$ cat src/rtl/wb_stage.sv
// wb_stage: MEM/WB pipeline register with writeback mux and retire counter; `WB_BYPASS_EN adds register-file write-through.
module wb_stage (
  input  logic        clk,
  input  logic        reset,
  input  logic        stall,
  input  logic        flush,
  input  logic        mem_valid,
  input  logic        mem_RegWrite,
  input  logic        mem_MemtoReg,
  input  logic [4:0]  mem_WriteRegister,
  input  logic [31:0] mem_ALUResult,
  input  logic [31:0] mem_ReadData,
  output logic [31:0] WriteData,
  output logic [4:0]  WriteRegister,
  output logic        RegWrite,
  output logic        wb_valid,
  output logic [31:0] retire_count
`ifdef WB_BYPASS_EN
  ,
  input  logic [4:0]  ReadRegister1,
  input  logic [4:0]  ReadRegister2,
  input  logic [31:0] RegData1,
  input  logic [31:0] RegData2,
  output logic [31:0] ReadData1,
  output logic [31:0] ReadData2
`endif
);
  logic        regWriteQ;
  logic        memtoRegQ;
  logic [31:0] aluResultQ;
  logic [31:0] readDataQ;
  always_ff @(posedge clk) begin
    if (reset) begin
      wb_valid      <= 1'b0;
      regWriteQ     <= 1'b0;
      memtoRegQ     <= 1'b0;
      WriteRegister <= 5'd0;
      aluResultQ    <= 32'd0;
      readDataQ     <= 32'd0;
      retire_count  <= 32'd0;
    end else if (flush) begin
      wb_valid  <= 1'b0;
      regWriteQ <= 1'b0;
    end else if (!stall) begin
      wb_valid      <= mem_valid;
      regWriteQ     <= mem_RegWrite;
      memtoRegQ     <= mem_MemtoReg;
      WriteRegister <= mem_WriteRegister;
      aluResultQ    <= mem_ALUResult;
      readDataQ     <= mem_ReadData;
      retire_count  <= retire_count + {31'd0, mem_valid};
    end
  end
  always_comb begin
    WriteData = memtoRegQ ? readDataQ : aluResultQ;
    RegWrite  = wb_valid & regWriteQ & (|WriteRegister);
  end
`ifdef WB_BYPASS_EN
  always_comb begin
    ReadData1 = (RegWrite && ReadRegister1 == WriteRegister) ? WriteData : RegData1;
    ReadData2 = (RegWrite && ReadRegister2 == WriteRegister) ? WriteData : RegData2;
  end
`endif
endmodule

$ cat config.mk
export PLATFORM = ihp-sg13g2
export DESIGN_NAME = wb_stage
export DESIGN_NICKNAME = d
export VERILOG_FILES = /design/src/rtl/wb_stage.sv
export SDC_FILE = /design/constraint.sdc
export NUM_CORES = 1
export LEC_CHECK = 0
export ABC_AREA = 1
export ABC_CLOCK_PERIOD_IN_PS = 1210
export BUFFER_PORTS_ARGS = -buffer_cell sg13g2_buf_2
export CAP_MARGIN = 20
export CORE_UTILIZATION = 40
export DETAILED_ROUTE_END_ITERATION = 10
export SETUP_SLACK_MARGIN = 0.4
export SLEW_MARGIN = 20
export SYNTH_ARGS = -nofsm -noshare
export SYNTH_HDL_FRONTEND = slang
export SYNTH_SLANG_ARGS = --single-unit
$ cat constraint.sdc
create_clock -name clk -period 1.21 [get_ports clk]
set_input_delay 0.121 -clock clk [delete_from_list [all_inputs] [get_ports clk]]
set_output_delay 0.121 -clock clk [all_outputs]
set_load 0.02 [all_outputs]
# Yosys cells after proc, flatten, opt, wreduce, memory -nomap -nowiden

Index checks and enable logic that the tools add are counted.

Flip-flop bits (word level): 104
Output and inout bits: 71
Logic and storage cells: 16

$add $sub $neg: 1
Mux-type cells: 1
Bitwise logic cells: 4
Reduce and logical (&&, ||, !) cells: 3

Operators by type and width:

| operator                                 | number |
|---|---|
| 32-bit by 1-bit adder with 32-bit output | 1 |
| 32-bit 2-to-1 mux                        | 1 |
| 5-bit OR reduction                       | 1 |
| 1-bit bitwise AND                        | 2 |
| 1-bit inverter                           | 2 |
| 2-bit AND reduction                      | 1 |
| 2-bit OR reduction                       | 1 |

# Logic depth before layout (Yosys ltp)

Gate-level depths: netlist of the first run.

Word-level depth: 2
Depth in mapped cells: 10

# Worst setup path after synthesis of the first run

No wires, ideal clock.

Path kind: register to register
From: register retire_count[2]
To: register retire_count[26]
Arrival time: 0.990 ns
Slack: 0.099 ns
Cell stages (with the launch flop): 10
Clock period less this slack: 1.111 ns
Cell sequence: dfrbpq_1 > nand2_1 > nor2_2 > nand2_2 > nor2b_2 > nand3_1 > nor3_2 > nand2_2 > nand2_1 > nor2b_1

Cells in the longest elaborated chain, start to end: 1

Ends and longest elaborated chain:

| item                                     | RTL line | source |
|---|---|---|
| start, declared                          | 17       | `output logic [31:0] retire_count` |
| start signal, assigned                   | 51       | `retire_count <= retire_count + {31'd0, mem_valid};` |
| 32-bit by 1-bit adder with 32-bit output | 51       |  |

Every way passes these cells.
A chain may end at the register's enable or synchronous reset.

# Worst setup path after layout of the first run

From: register retire_count[4]
To: register retire_count[18]

Same word-level chain as after synthesis.

==> results of run 1 <==
## worst reg2reg max path, stage delays in order, from the launching register on
cell and delay, ns:
dfrbpq_2 0.20, nand2_2 0.05, nor2_2 0.08, nand3_1 0.16, nor3_2 0.16, nand2_2 0.09
nor2_2 0.08, and2_2 0.13, nor2_2 0.04, nor2_2 0.05
## layout make-up
| class | instances | area [µm²] |
|---|---|---|
| clock buffers | 23 | 793 |
| clock inverters | 8 | 43.5 |
| fillers | 961 | 6490 |
| inverters | 96 | 544 |
| multi-input cells | 310 | 3320 |
| flip-flops and latches | 104 | 5150 |
| tie cells | 104 | 755 |
| repair buffers | 343 | 4840 |
## cells in the final DEF, fill, tap and decap left out, drive strengths merged, types with 8 or more instances in the layout
cell type,instances
inv,104
nor3,18
nor2,33
dfrbpq,104
mux2,32
buf,298
nand3,8
o21ai,72
a21oi,87
dlygate4sd3,68
nor2b,10
nand2,43
tiehi,104
## state kept, by name, summed over array words and instances, names as in the netlist
| name | cells |
|---|---|
| readDataQ | 32 |
| aluResultQ | 32 |
| regWriteQ | 1 |
| retire_count | 32 |
| WriteRegister | 5 |
| wb_valid | 1 |
| memtoRegQ | 1 |
## power by group
group	internal [mW]	total, mW	switching [mW]
combinational	0.597	1.00	0.403
sequential	4.84	4.89	0.0577
clock	2.05	3.08	1.03
## stage by stage
stage / instance area (µm²) / hold WS, ns
floorplan: 9790 / 0.192
global placement: 11400 / 0.281
detailed placement: 11400 / 0.280
CTS: 14000 / 0.000777
global route: 15400 / 0.0114
finish: 15400 / 0.00637
## metal layers
| layer | GRT usage | part of all wire | vias up |
|---|---|---|---|
| Metal5 | 0 | 0 | - |
| Metal2 | 0.209 | 0.58 | 2121 |
| Metal3 | 0.123 | 0.39 | 107 |
| Metal4 | 0.000660 | 0.027 | 0 |
| Metal1 | - | - | 2618 |
## final timing paths
kind                     from          endpoint  slack (ns)  cells past startpoint
min reg2reg  retire_count[29]  retire_count[29]        0.30                      2
max           retire_count[4]  retire_count[18]        0.06                      9
max reg2reg   retire_count[4]  retire_count[18]        0.06                      9
min          mem_ALUResult[5]     aluResultQ[5]       0.006                      3
## kinds of logic after synthesis
group                  synth area share
AOI/OAI and AO/OA                 0.161
other                          0.000812
DFF                               0.570
and+or+nand+nor                   0.117
muxes                            0.0650
buffers and inverters            0.0859
## repair_timing
action,4_1_cts,5_1_grt
pin swaps,27,36
endpoints found under the setup margin,96,105
setup buffers,32,29
gates resized for setup,55,132
hold buffers,66,2
endpoints found under the hold margin,66,2
==> flow_summary.json, run 1 <==
{
  "antenna_found_initial": 0,
  "fin_skew_ns": 0.00390,
  "cp_common_cell": "nor2_2",
  "rsz0062_at_grt": "yes",
  "end_kind": "flop",
  "via_count": 4846,
  "worstMarginPinSlew_ns": 0.258,
  "port_buffers": 146,
  "wl_mm": 21.8,
  "total_power_mw": 8.98,
  "synth.most_common_cell": "dfrbpq_1",
  "drive_above_1_share": 0.341,
  "clkSlewWorstSetupHoldPaths_ns": 0.03,
  "crit_chain": "nand2_2 -> nor2_2 -> nand3_1 -> nor3_2 -> nand2_2 -> nor2_2 -> and2_2 -> nor2_2 -> nor2_2",
  "worstPathRequired_ns": 1.39,
  "pre_cts_ws_ns": -0.0367,
  "syn_to_final_growth_pct": 72.9,
  "period_needed_ns": 1.15,
  "final_util": 0.704,
  "path_max_fanout": 3,
  "synth_cell_types": 22,
  "max-slew-margin-rel": 0.897,
  "synth_top_area_share": 0.570,
  "fin_cells": 988,
  "finalCritPeriodShare": 0.949,
  "antenna_left": 0,
  "status": "finished, violations left",
  "syn_inst": 542,
  "crit_slowest_cell": "dfrbpq_2",
  "die_w_um": 184,
  "critPathTopFamily": "simple AND/OR/NAND/NOR gates",
  "grtUsageTotal": 0.0810,
  "cpPeakStageDelay_ns": 0.20,
  "drv_slew": 0,
  "power_leakage_nw": 571,
  "io_pins": 147,
  "synth_seq_cells": 104,
  "hold_viol": 0,
  "route.detailed.wl_per_inst_um": 22.0,
  "fmax_mhz": 871,
  "ir_worst_vdd_v": 0.0292,
  "clkSinkCount": 104,
  "synth-seq-area-share": 0.570,
  "place_congestion": 0.551,
  "cts_tree": "done",
  "antenna_cells": 0,
  "grt_pass1_wl_mm": 31.7,
  "clock_latency_ns": 0.30,
  "drt_iter0_drc": 224,
  "dieArea_mm2": 0.0340,
  "violations": "fanout limit",
  "grt_pass1_vias": 4966,
  "rows": 39,
  "cts_max_level": 4,
  "path_class": "flop to flop",
  "synth_ff_type": "dfrbpq_1",
  "powerDensity_mw_per_mm2": 581,
  "drc": 0,
  "crit_buf_inv": 0,
  "coreArea_mm2": 0.0219,
  "holdCritPathClass": "input port to flop",
  "wl_metal4_um": 582,
  "nets": 1052,
  "chipHeight_um": 184,
  "wl_metal3_mm": 8.50,
  "gr-total-overflow": 0,
  "drv_fanout": 1,
  "yosys-top-cells-count": "dfrbpq_1 (104), inv_1 (96), a21oi_1 (87), o21ai_1 (72), nand2_1 (35)",
  "start_util": 0.407,
  "post-synth-top-area-cell": "dfrbpq_1",
  "cts_buffers": 17,
  "start_kind": "flop",
  "crit_arrival_ns": 1.33,
  "dr.pass1.iters": 4,
  "clockBufferDepth": 2,
  "placed_cells": 828,
  "drv_cap": 0,
  "grt_max_degree": 17,
  "netlist_top_cells_area": "dfrbpq_1 (57%), a21oi_1 (8.8%), o21ai_1 (7.3%), mux2_1 (6.5%), inv_1 (5.8%)",
  "wl_metal2_mm": 12.7,
  "routed_via_density": 4.90,
  "setup_viol": 0,
  "taps": 0,
  "avgSynthCellArea_um2": 16.5,
  "final.setup.tns_ns": 0,
  "synth_warnings": 1,
  "setup_slack_ns": 0.0613,
  "root_buffer": "buf_8",
  "dp_hpwl_mm": 14.8,
  "syn_area_mm2": 0.00893
}
Power figures use the tool's default switching activity.
==> run 2, diff against run 1 <==
Settings changed: ABC_CLOCK_PERIOD_IN_PS 1210 to 980, CORE_ASPECT_RATIO from default to 0.7, PLACE_DENSITY from default to 0.67.
Clock period 1.21 ns to 0.98 ns, I/O delays scaled along.
==> run 2 against run 1 <==
- the flow finishes with violations (fanout limit, setup timing)
- non-clock buffer count up 55
- via count up 19%
- hold slack better by 0.096 ns
- sequential cell count unchanged
- design area up 19%
- core utilization up 15 points
- worst setup slack worse by 0.49 ns
- critical endpoint is now retire_count[11]
- largest cell class is now non-clock buffers
==> flow_summary.json, run 2 (synthesis gave the netlist of run 1 again) <==
{
  "holdCritPathClass": "input port to flop",
  "port_buffers": 146,
  "worstHoldEndpoint": "regWriteQ",
  "rows": 32,
  "regArea_mm2": 0.00516,
  "start_kind": "flop",
  "dieArea_mm2": 0.0342,
  "worstPathRequired_ns": 1.17,
  "drv_fanout": 1,
  "via_count": 5789,
  "crit_buf_inv": 0,
  "end_kind": "flop",
  "rsz0062_at_grt": "yes",
  "cts_tree": "done",
  "antenna_cells": 0,
  "clock_latency_ns": 0.31,
  "stdcell_area_mm2": 0.0184,
  "die_w_um": 214,
  "swShare": 0.184,
  "min_from": "stall",
  "drc": 0,
  "path_class": "flop to flop",
  "hold_viol": 0,
  "dp_hpwl_mm": 16.2,
  "crit_arrival_ns": 1.59,
  "powerDensity_mw_per_mm2": 637,
  "wl_mm": 31.8,
  "reg.largest.list": "aluResultQ: 32 flops, readDataQ: 32 flops, retire_count: 32 flops",
  "coreArea_mm2": 0.0215,
  "multi_input_area_mm2": 0.00356,
  "r2r_slack_ns": -0.43,
  "internal_power_mw": 9.57,
  "io_pins": 147,
  "clkSinkCount": 104,
  "fmax_mhz": 710,
  "timing.rr.end": "retire_count[11]",
  "drv_slew": 0,
  "fin_skew_ns": 0.00836,
  "root_buffer": "buf_8",
  "setup_slack_ns": -0.428,
  "syn_to_final_growth_pct": 106,
  "setup_viol": 61,
  "final_cell_mix": "buf_2 (106), tiehi (104), inv_1 (92)",
  "taps": 0,
  "whs_path_depth": 3,
  "antenna_found_initial": 0,
  "ir_worst_vdd_v": 0.00638,
  "antenna_left": 0,
  "crit_slowest_cell": "dfrbpq_2",
  "pre_cts_ws_ns": -0.239,
  "p_comb_frac": 0.145,
  "cpPeakStageDelay_ns": 0.21,
  "start_util": 0.415,
  "grtUsageTotal": 0.106,
  "critPathTopFamily": "simple AND/OR/NAND/NOR gates",
  "pwr-share-seq": 0.517,
  "violations": "fanout limit, setup timing",
  "cts_buffers": 17,
  "period_needed_ns": 1.41,
  "final_common_cell": "buf_2",
  "drv_cap": 0,
  "postPlaceCellArea_mm2": 0.0120,
  "route.detailed.wl_per_inst_um": 30.5,
  "final.setup.tns_ns": -9.99,
  "clockBufferDepth": 2,
  "grt_max_degree": 17,
  "clkSlewWorstSetupHoldPaths_ns": 0.03,
  "chipHeight_um": 160,
  "power_leakage_nw": 484,
  "p_switching_mw": 2.15,
  "worstMarginPinSlew_ns": 0.233,
  "pwr-share-clk": 0.338,
  "cts_max_level": 4,
  "max-slew-margin-rel": 0.907,
  "drt_iter0_drc": 517,
  "num-fill-cells": 580,
  "crit_chain": "nand2_2 -> nor2_2 -> nand3_1 -> nor2b_2 -> nand2_2 -> nor2_2 -> nand4_1 -> nand2_1 -> nor2_1",
  "drive_above_1_share": 0.443,
  "nets": 1107,
  "path_max_fanout": 4,
  "status": "finished, violations left",
  "grt_pass1_wl_mm": 41.2,
  "grt_pass1_vias": 5578,
  "gr-total-overflow": 0,
  "total_power_mw": 11.7,
  "dr.pass1.iters": 4,
  "routed_via_density": 5.55,
  "r2r_cells": 9,
  "place_congestion": 0.565,
  "hold_slack_ns": 0.102,
  "finalCritPeriodShare": 1.44,
  "timing.rr.start": "retire_count[1]"
}
==> run 2: cell types whose count changed in the layout (fill, tap and decap cells not counted), moves of 4 or more <==
cell and change:
mux2_2 +31, buf_8 +22, buf_16 +51, dfrbpq_2 +9, a21oi_2 +36, a21oi_1 -36, mux2_1 -31, dlygate4sd3_1 +4
dfrbpq_1 -9, buf_2 -19
==> run 2: how the worst max path moves through the flow <==
stage,from,end,slack [ns],cells past startpoint
2_1_floorplan,retire_count[9],retire_count[26],-0.09,9
3_3_place_gp,flush,readDataQ[23],-0.17,7
3_5_place_dp,flush,aluResultQ[14],-0.24,7
4_1_cts,retire_count[15],retire_count[26],-0.16,9
5_1_grt,retire_count[1],retire_count[11],-0.46,10
6_report,retire_count[1],retire_count[11],-0.43,9
==> run 2: worst min-delay path, delay by kind of cell <==
family / cells / cell delay (ns)
buffers and inverters: 2 / 0.18
AO/OA/AOI/OAI: 1 / 0.10
==> run 2: area by class of cell <==
| type | instances | share of cell area |
|---|---|---|
| clock buffers | 24 | 0.0435 |
| tie cells | 104 | 0.0410 |
| repair buffers | 398 | 0.409 |
| flip-flops and latches | 104 | 0.280 |
| clock inverters | 8 | 0.00237 |
| multi-input cells | 310 | 0.194 |
| inverters | 96 | 0.0304 |
==> run 2: stage by stage <==
step                      instances  utilization
final                          1044        0.855
after global routing           1044        0.855
after CTS                      1020        0.798
after detailed placement        875        0.557
after global placement          875        0.557
after floorplan                 645            -
==> run 2: repair_timing <==
item,CTS,global route
setup buffers,41,24
hold endpoints to repair,74,0
gates resized for setup,284,109
pin swaps,37,19
hold buffers,72,0
setup endpoints to repair,171,170
==> run 2: power by group through the flow <==
stage,Clock [mW],Combinational (mW),Sequential [mW]
after global placement,0,0.773,6.08
after detailed placement,0,0.792,6.09
after CTS,3.92,1.46,6.04
after floorplan,0,0.590,6.07
after global routing,4.17,1.79,6.06
final,3.96,1.70,6.06
==> run 2: per-layer routing <==
layer	routed length, µm	track usage	vias to the layer above
Metal3	11800	0.142	258
Metal5	0	0	-
Metal1	-	-	2748
Metal4	2000	0.00449	2
Metal2	18000	0.294	2781
==> run 3, diff against run 2 <==
Settings changed: ABC_CLOCK_PERIOD_IN_PS 980 to 1200.
Clock period 0.98 ns to 1.2 ns, I/O delays scaled along.
==> run 3 against run 2 <==
- the run still ends with fanout limit, setup timing unresolved
- non-clock buffer count shrank 60
- core utilization shrank 14 points
- die area is the same
- register-to-register slack gained 0.39 ns
- wire length shrank 25%
- sequential cell count is the same
- global-route usage shrank 2.0 points
- hold slack lost 0.094 ns
- first-iteration DRC count shrank 33%
- worst setup slack gained 0.39 ns
- power shrank 23%
- critical path type unchanged
- largest cell class is now flip-flops and latches
==> flow_summary.json, run 3 (synthesis gave the netlist of run 1 again) <==
{
  "r2r_slack_ns": -0.04,
  "route.detailed.wl_per_inst_um": 24.2,
  "ir_worst_vdd_v": 0.0133,
  "dr.pass1.iters": 4,
  "end_kind": "flop",
  "min_from": "mem_ReadData[8]",
  "die_w_um": 214,
  "routed_via_density": 5.08,
  "power_leakage_nw": 549,
  "grtUsageTotal": 0.0859,
  "timing.rr.start": "retire_count[2]",
  "clkSinkCount": 104,
  "crit_slowest_cell": "dfrbpq_2",
  "antenna_cells": 0,
  "crit_buf_inv": 1,
  "fin_skew_ns": 0.00274,
  "wl_mm": 23.8,
  "rows": 32,
  "taps": 0,
  "worstHoldEndpoint": "readDataQ[8]",
  "final_cell_mix": "buf_2 (134), tiehi (104), inv_1 (93)",
  "setup_slack_ns": -0.0376,
  "syn_to_final_growth_pct": 71.7,
  "worstPathRequired_ns": 1.36,
  "drv_slew": 0,
  "rsz0062_at_grt": "yes",
  "cpPeakStageDelay_ns": 0.20,
  "swShare": 0.168,
  "io_pins": 147,
  "dp_hpwl_mm": 15.8,
  "grt_pass1_wl_mm": 34.1,
  "coreArea_mm2": 0.0215,
  "setup_viol": 1,
  "r2r_cells": 9,
  "drv_fanout": 1,
  "path_max_fanout": 3,
  "chipHeight_um": 160,
  "p_comb_frac": 0.107,
  "cts_buffers": 17,
  "nets": 1047,
  "grt_max_degree": 17,
  "p_switching_mw": 1.52,
  "whs_path_depth": 3,
  "clockBufferDepth": 2,
  "start_util": 0.415,
  "reg.largest.list": "aluResultQ: 32 flops, readDataQ: 32 flops, retire_count: 32 flops",
  "critPathTopFamily": "simple AND/OR/NAND/NOR gates",
  "finalCritPeriodShare": 1.03,
  "worstMarginPinSlew_ns": 0.184,
  "violations": "fanout limit, setup timing",
  "num-fill-cells": 940,
  "cts_tree": "done",
  "drive_above_1_share": 0.359,
  "crit_arrival_ns": 1.39,
  "pwr-share-seq": 0.547,
  "internal_power_mw": 7.52,
  "antenna_found_initial": 0,
  "cts_max_level": 4,
  "timing.rr.end": "retire_count[12]",
  "holdCritPathClass": "input port to flop",
  "status": "finished, violations left",
  "final_util": 0.712,
  "path_class": "flop to flop",
  "hold_slack_ns": 0.00789,
  "clock_latency_ns": 0.29,
  "grt_pass1_vias": 5138,
  "dieArea_mm2": 0.0342,
  "root_buffer": "buf_8",
  "via_count": 5002,
  "pwr-share-clk": 0.346,
  "clkSlewWorstSetupHoldPaths_ns": 0.03,
  "start_kind": "flop",
  "powerDensity_mw_per_mm2": 589,
  "drv_cap": 0,
  "crit_chain": "nand2_2 -> nor2_2 -> nand3_1 -> buf_1 -> nor2b_2 -> nand2_2 -> nor2_2 -> nand4_1 -> a21oi_1",
  "place_congestion": 0.531,
  "fmax_mhz": 808,
  "gr-total-overflow": 0,
  "antenna_left": 0,
  "hold_viol": 0,
  "max-slew-margin-rel": 0.927,
  "drc": 0,
  "final_common_cell": "buf_2",
  "port_buffers": 146,
  "drt_iter0_drc": 345,
  "period_needed_ns": 1.24
}
-- run 3: cell count changes in the layout (fill, tap and decap cells not counted), moves of 7 or more --
cell | previous run | this run
buf_16 | 78 | 22
a21oi_1 | 44 | 78
a21oi_2 | 43 | 9
mux2_1 | 1 | 31
mux2_2 | 31 | 1
buf_2 | 106 | 134
buf_8 | 88 | 72
buf_1 | 77 | 64
dfrbpq_1 | 67 | 76
dfrbpq_2 | 37 | 28
dlygate4sd3_1 | 72 | 65
-- run 3: timing repair --
action | 4_1_cts | 5_1_grt
hold endpoints to repair | 64 | 1
gates resized for setup | 77 | 123
setup buffers | 37 | 16
hold buffers | 64 | 1
setup endpoints to repair | 107 | 109
pin swaps | 21 | 21
-- run 3: stage by stage --
| stage | setup TNS (ns) | power (mW) | cell area, µm² | cells | setup slack (ns) |
|---|---|---|---|---|---|
| 2_1_floorplan | 0 | 5.30 | 9790 | 645 | 0.131 |
| 3_3_place_gp | 0 | 5.57 | 11500 | 833 | 0.0603 |
| 3_5_place_dp | -0.415 | 5.59 | 11500 | 834 | -0.0573 |
| 4_1_cts | 0 | 8.92 | 14100 | 967 | 0.0382 |
| 5_1_grt | -0.941 | 9.32 | 15300 | 984 | -0.0862 |
| 6_report | -0.0376 | 9.03 | 15300 | 984 | -0.0376 |
-- run 3: cell type report --
| type | count | area (µm²) | area share |
|---|---|---|---|
| flip-flops and latches | 104 | 5150 | 0.336 |
| repair buffers | 338 | 4710 | 0.307 |
| multi-input cells | 310 | 3340 | 0.218 |
| clock buffers | 24 | 800 | 0.0522 |
| tie cells | 104 | 755 | 0.0492 |
| inverters | 96 | 546 | 0.0356 |
| clock inverters | 8 | 43.5 | 0.00284 |
-- run 3: power groups by stage --
stage                     clock, mW  sequential (mW)  combinational, mW
after floorplan                   0             4.96              0.339
after global placement            0             4.97              0.599
after detailed placement          0             4.97              0.611
after CTS                      3.20             4.94              0.784
after global routing           3.33             4.95               1.04
final                          3.13             4.94              0.964
-- run 3: worst min-delay path, cell delays in order --
cell,delay [ns]
buf_2,0.06
inv_1,0.03
a21oi_1,0.06
-- run 3: worst max-delay path by stage --
stage                                from               end  depth (start not counted)
final                     retire_count[2]  retire_count[12]                          9
after CTS                 retire_count[2]  retire_count[26]                          9
after floorplan           retire_count[9]  retire_count[26]                          9
after detailed placement            flush     aluResultQ[1]                          9
after global routing      retire_count[0]  retire_count[11]                         11
after global placement    retire_count[7]  retire_count[26]                          9
-- run 3: layer usage --
metal,up-vias,track usage,wire length [µm]
Metal1,2619,-,-
Metal2,2301,0.221,13800
Metal3,82,0.130,9360
Metal4,0,0.00192,576
Metal5,-,0,0
